==> config.mk <==
export PLATFORM = asap7
export DESIGN_NAME = vending_credit_arbiter
export DESIGN_NICKNAME = d
export VERILOG_FILES = /design/src/rtl/vending_credit_arbiter.sv
export SDC_FILE = /design/constraint.sdc
export NUM_CORES = 1
export LEC_CHECK = 0
export ABC_CLOCK_PERIOD_IN_PS = 315
export BUFFER_PORTS_ARGS = -buffer_cell BUFx2_ASAP7_75t_R
export CAP_MARGIN = 10
export CORE_ASPECT_RATIO = 1.75
export CORE_MARGIN = 1
export CORE_UTILIZATION = 27
export CORNER = TC
export DETAILED_ROUTE_END_ITERATION = 8
export PLACE_DENSITY = 0.51
export SLEW_MARGIN = 30
export SYNTH_ARGS = -nofsm -noshare
export SYNTH_HDL_FRONTEND = slang
export SYNTH_SLANG_ARGS = --single-unit
export TNS_END_PERCENT = 20
==> constraint.sdc <==
# times in ps, capacitances in fF
create_clock -name clock -period 315 [get_ports clock]
set_input_delay 47.25 -clock clock [delete_from_list [all_inputs] [get_ports clock]]
set_output_delay 47.25 -clock clock [all_outputs]
set_load 5 [all_outputs]
==> src/rtl/vending_credit_arbiter.sv <==
// vending_credit_arbiter
// Shares one credit accumulator and one product dispenser between NUM_SLOTS
// coin inlets. Each inlet latches at most one coin. Latched coins are granted
// round-robin, one per cycle, into a common credit count. Once the credit
// covers the price, the block runs a req/ack handshake with the dispenser and
// then reports any change. A cancel request refunds the current credit.

module vending_credit_arbiter #(
    parameter  int NUM_SLOTS   = 2,
    parameter  int PRICE_UNITS = 4,
    localparam int CREDIT_W    = $clog2(PRICE_UNITS + 2)
) (
    input  logic                 clock,
    input  logic                 reset,
    input  logic [NUM_SLOTS-1:0] nickel,
    input  logic [NUM_SLOTS-1:0] dime,
    input  logic                 cancel,
    input  logic                 disp_ack,
    output logic                 disp_req,
    output logic                 change_valid,
    output logic [CREDIT_W-1:0]  change_units,
    output logic [NUM_SLOTS-1:0] coin_reject,
    output logic [CREDIT_W-1:0]  credit,
    output logic                 busy
);

    // The round-robin pointer needs at least one bit, even with a single inlet.
    localparam int RR_W = (NUM_SLOTS > 1) ? $clog2(NUM_SLOTS) : 1;

    typedef enum logic [1:0] {
        COLLECT = 2'd0,
        VEND    = 2'd1,
        CHANGE  = 2'd2
    } state_t;

    state_t               state;
    logic [RR_W-1:0]      rr;

    // Per-inlet coin latch. The value is 1 for a nickel and 2 for a dime.
    logic [NUM_SLOTS-1:0] pend;
    logic [1:0]           val [NUM_SLOTS];

    // Arbitration results for the current cycle.
    logic                 grant_valid;
    logic [RR_W-1:0]      grant_idx;
    logic [RR_W-1:0]      cand;
    logic [CREDIT_W-1:0]  grant_add;
    logic [CREDIT_W-1:0]  credit_after;
    logic [CREDIT_W-1:0]  change_amt;

    // Round-robin pick: the first pending inlet found when scanning from rr+1.
    always_comb begin
        // NOTE: every signal written here gets a default first, so no path can leave one unassigned and infer a latch.
        grant_valid = 1'b0;
        grant_idx   = '0;
        cand        = '0;
        if (state == COLLECT && !cancel) begin
            for (int k = 1; k <= NUM_SLOTS; k++) begin
                cand = RR_W'((int'(rr) + k) % NUM_SLOTS);
                if (!grant_valid && pend[cand]) begin
                    grant_valid = 1'b1;
                    grant_idx   = cand;
                end
            end
        end
    end

    // Credit after this cycle's grant, and change owed when a vend completes.
    always_comb begin
        grant_add    = grant_valid ? CREDIT_W'(val[grant_idx]) : '0;
        credit_after = credit + grant_add;
        change_amt   = credit - CREDIT_W'(PRICE_UNITS);
    end

    // Inlet latches: accept a coin into an empty latch, or into a latch being
    // granted on this edge. Otherwise refuse the coin. A nickel and a dime
    // arriving together keep the nickel and refuse the dime.
    always_ff @(posedge clock) begin
        if (!reset) begin
            // NOTE: only the pend flags are reset. A coin value is never read while its pend flag is clear, so the value storage is left unreset.
            pend        <= '0;
            coin_reject <= '0;
        end else begin
            for (int i = 0; i < NUM_SLOTS; i++) begin
                if (nickel[i] || dime[i]) begin
                    if (pend[i] && !(grant_valid && int'(grant_idx) == i)) begin
                        coin_reject[i] <= 1'b1;
                    end else begin
                        pend[i]        <= 1'b1;
                        val[i]         <= nickel[i] ? 2'd1 : 2'd2;
                        coin_reject[i] <= nickel[i] && dime[i];
                    end
                end else begin
                    coin_reject[i] <= 1'b0;
                    if (grant_valid && int'(grant_idx) == i) begin
                        pend[i] <= 1'b0;
                    end
                end
            end
        end
    end

    // Vend sequencer: COLLECT accumulates credit, VEND runs the dispenser handshake,
    // CHANGE reports a refund or change for exactly one cycle. All outputs are registered.
    always_ff @(posedge clock) begin
        if (!reset) begin
            // NOTE: sequential state uses non-blocking assignments only, so every register sees pre-edge values of the others.
            state        <= COLLECT;
            rr           <= '0;
            credit       <= '0;
            disp_req     <= 1'b0;
            change_valid <= 1'b0;
            change_units <= '0;
            busy         <= 1'b0;
        end else begin
            change_valid <= 1'b0;
            case (state)
                COLLECT: begin
                    if (cancel) begin
                        // A cancel blocks the grant this cycle. It does nothing when there is no credit.
                        if (credit != '0) begin
                            change_units <= credit;
                            change_valid <= 1'b1;
                            credit       <= '0;
                            busy         <= 1'b1;
                            state        <= CHANGE;
                        end
                    end else begin
                        if (grant_valid) begin
                            rr <= grant_idx;
                        end
                        credit <= credit_after;
                        if (credit_after >= CREDIT_W'(PRICE_UNITS)) begin
                            disp_req <= 1'b1;
                            busy     <= 1'b1;
                            state    <= VEND;
                        end
                    end
                end
                VEND: begin
                    if (disp_ack) begin
                        disp_req <= 1'b0;
                        credit   <= '0;
                        if (change_amt != '0) begin
                            change_units <= change_amt;
                            change_valid <= 1'b1;
                            state        <= CHANGE;
                        end else begin
                            busy  <= 1'b0;
                            state <= COLLECT;
                        end
                    end
                end
                CHANGE: begin
                    busy  <= 1'b0;
                    state <= COLLECT;
                end
                default: begin
                    disp_req <= 1'b0;
                    busy     <= 1'b0;
                    credit   <= '0;
                    state    <= COLLECT;
                end
            endcase
        end
    end

endmodule
==> impl_metrics.csv <==
group,metric,value,unit
synthesis,synth_xor_area_frac,0.0213,
cts,root_buffer,"BUFx2",
synthesis,synth_cell_types,28,
floorplan,dieWidth,7.77,um
cts,holdBufCountCts,0,
power_and_ir_drop,ir_drop,3310,uV
power_and_ir_drop,p_int,0.120,mW
synthesis,synth_comb_area_leader,"simple AND/OR/NAND/NOR gates",
routing,vias,1090,
cts,cts_tree,"done",
worst_hold_path,hold_path.class,"in2reg",
placed_design,dp_cells,218,
routing,wirelength,272,um
floorplan,rows,37,
global_route,globalRouteOverflowTotal,0,
placed_design,dp_hpwl,226,um
sta,min_period,289,ps
synthesis,synth_warnings,1,
routing,route.layer.m2.wl,92,um
final_layout,layout-drive-gt1-share,0.381,
placed_design,portBuffers,18,
final_layout,area_growth,22.0,%
routing,routed_via_density,4.93,
cts,clkTransAtPathRegs,33,ps
synthesis,syn_avg_cell_area,0.124,um2
power_and_ir_drop,power_switching_share,0.311,
cts,cts.repair.resized,0,
sta,hold_viol,0,
global_route,first_global_vias,1097,
floorplan,pin_count,19,
critical_path,arrival,327,ps
sta,rsz0062_at_grt,"false",
power_and_ir_drop,leakagePower,16.1,nW
routing,wl_m4,15,um
floorplan,die_h,12.1,um
cts,cts_max_path_buffers,2,
floorplan,initial_core_util,0.275,
sta,tightest_slew,74.4,ps
critical_path,critPathKind,"reg2reg",
sta,slew_viol_final,0,
power_and_ir_drop,clockPowerShare,0.183,
run_status,outcome,"finished clean",
sta,whs,23.4,ps
sta,max_freq,3.46,GHz
routing,drc_errors,0,
floorplan,core_area,57.2,um2
cts,cts_setup_buffers,0,
routing,dr.pass1.iters,3,
sta,min_period_over_period,0.918,
synthesis,syn-cell-area,15.7,um2
routing,drt-initial-drc-count,33,
power_and_ir_drop,powerDensity,9060,mW/mm2
floorplan,fp.dieArea,93.9,um2
sta,finalClockSkew,4.22,ps
final_layout,layout.cells.most_common_list,"INVx1, BUFx2, DFFHQNx1",
final_layout,n_antenna_cell,0,
routing,post_drt_wl_per_cell,1.23,um
power_and_ir_drop,p_seq_frac,0.519,
sta,setup_viol,0,
critical_path,cp_max_fo,6,
cts,clock_sinks,20,
final_layout,final_cells,221,
synthesis,synth_fa_ha_area_frac,0.0250,
placed_design,gp_congestion,0.505,
synthesis,synth-compound-area-share,0.224,
synthesis,ys_seq_area_frac,0.371,
critical_path,required,352,ps
routing,ant_nets,0,
cts,h-tree-depth,1,
critical_path,setup.worst_path.start_class,"flop",
sta,setup-tns-final,0,ps
synthesis,syn-instance-count,127,
cts,cts_buffers,3,
final_layout,postLayoutCoreUtil,0.335,
power_and_ir_drop,switchingPower,0.0540,mW
synthesis,syn-num-nets,135,
global_route,grt_pass1_wl,457,um
cts,clkLatencyLatePin,46,ps
power_and_ir_drop,total_power,0.174,mW
synthesis,synth-seq-cells,20,
critical_path,crit_path_end_kind,"flop",
sta,slew_headroom,0.768,
final_layout,final_nets,157,
routing,dr_wl_m3,152,um
global_route,track_usage,0.0382,
synthesis,synth-simple-area-share,0.260,
job,cap_viol_max_count,0,
power_and_ir_drop,combPwrFrac,0.298,
global_route,grt_max_degree,23,
## cells in the mapped netlist, drive strengths merged
master | number | area, um2
NOR2 | 4 | 0.408
MAJ | 3 | 0.394
INV | 22 | 0.977
AO32 | 4 | 0.467
DFFHQN | 20 | 5.83
AO21 | 16 | 1.40
AND3 | 9 | 0.787
OA211 | 6 | 0.700
OR2 | 7 | 0.729
BUF | 5 | 0.583
AND4 | 1 | 0.117
NAND3 | 2 | 0.321
AND2 | 8 | 0.700
AO221 | 1 | 0.146
OA21 | 1 | 0.102
XNOR2 | 2 | 0.335
OAI21 | 2 | 0.233
AOI21 | 2 | 0.233
AO211 | 1 | 0.233
NAND2 | 5 | 0.496
OR3 | 6 | 0.525
## kinds of logic (layout without fill, tap and decap cells)
logic type,Yosys count,after routing
AO/OA/AOI/OAI,33,33
adder cells (fa/ha/maj),3,3
flip-flops,20,20
AND/OR/NAND/NOR,42,42
buffers and inverters,27,47
XOR/XNOR,2,2
## power groups by stage
| stage | registers (mW) | clock network, mW | logic [mW] |
|---|---|---|---|
| 6_report | 0.0902 | 0.0317 | 0.0519 |
| 2_1_floorplan | 0.0927 | 0 | 0.0432 |
| 3_3_place_gp | 0.0937 | 0 | 0.0516 |
| 4_1_cts | 0.0904 | 0.0322 | 0.0522 |
| 5_1_grt | 0.0908 | 0.0341 | 0.0543 |
| 3_5_place_dp | 0.0936 | 0 | 0.0521 |
## per-layer routing
metal  up-vias  GRT usage  share of wire
M1         465          -              -
M2         574     0.0681           0.34
M3          36     0.0844           0.56
M4          15     0.0144          0.055
M5           0     0.0179          0.040
M6           0          0              0
M7           -          0              0
## worst paths after layout
kind	start	end	slack [ps]	depth (start not counted)
hold reg to reg	val[1][1]$_DFFE_PP_	val[1][1]$_DFFE_PP_	65	2
hold / removal	nickel[1]	val[1][0]$_DFFE_PP_	23	2
setup / recovery	pend[0]$_SDFFE_PN0P_	busy$_SDFFE_PN0P_	26	7
setup reg to reg	pend[0]$_SDFFE_PN0P_	busy$_SDFFE_PN0P_	26	7
## sequential cells by signal, summed over array words and instances (netlist names)
| register | cells |
|---|---|
| busy | 1 |
| change_units | 3 |
| change_valid | 1 |
| coin_reject | 2 |
| credit | 3 |
| disp_req | 1 |
| pend | 2 |
| rr | 1 |
| state | 2 |
| val | 4 |
## critical path: stages (launching register included)
cell      delay, ps
DFFHQNx1         81
NOR2x2           23
OR3x1            39
AO211x2          30
MAJx2            34
XNOR2x1          19
OR3x1            21
AND4x2           33
## stage by stage
stage	setup WS (ps)	cell area [um2]
2_1_floorplan	34.5	15.7
3_3_place_gp	30.1	19.0
3_5_place_dp	25.9	19.0
4_1_cts	27.7	19.2
5_1_grt	20.1	19.2
6_report	25.9	19.2
## layout make-up
class,count,area (um2)
repair buffers,22,1.66
flip-flops and latches,20,5.83
inverters,22,0.977
fillers,294,38.0
well taps,74,2.16
clock buffers,3,0.219
multi-input cells,80,8.33
Power figures use the tool's default switching activity.
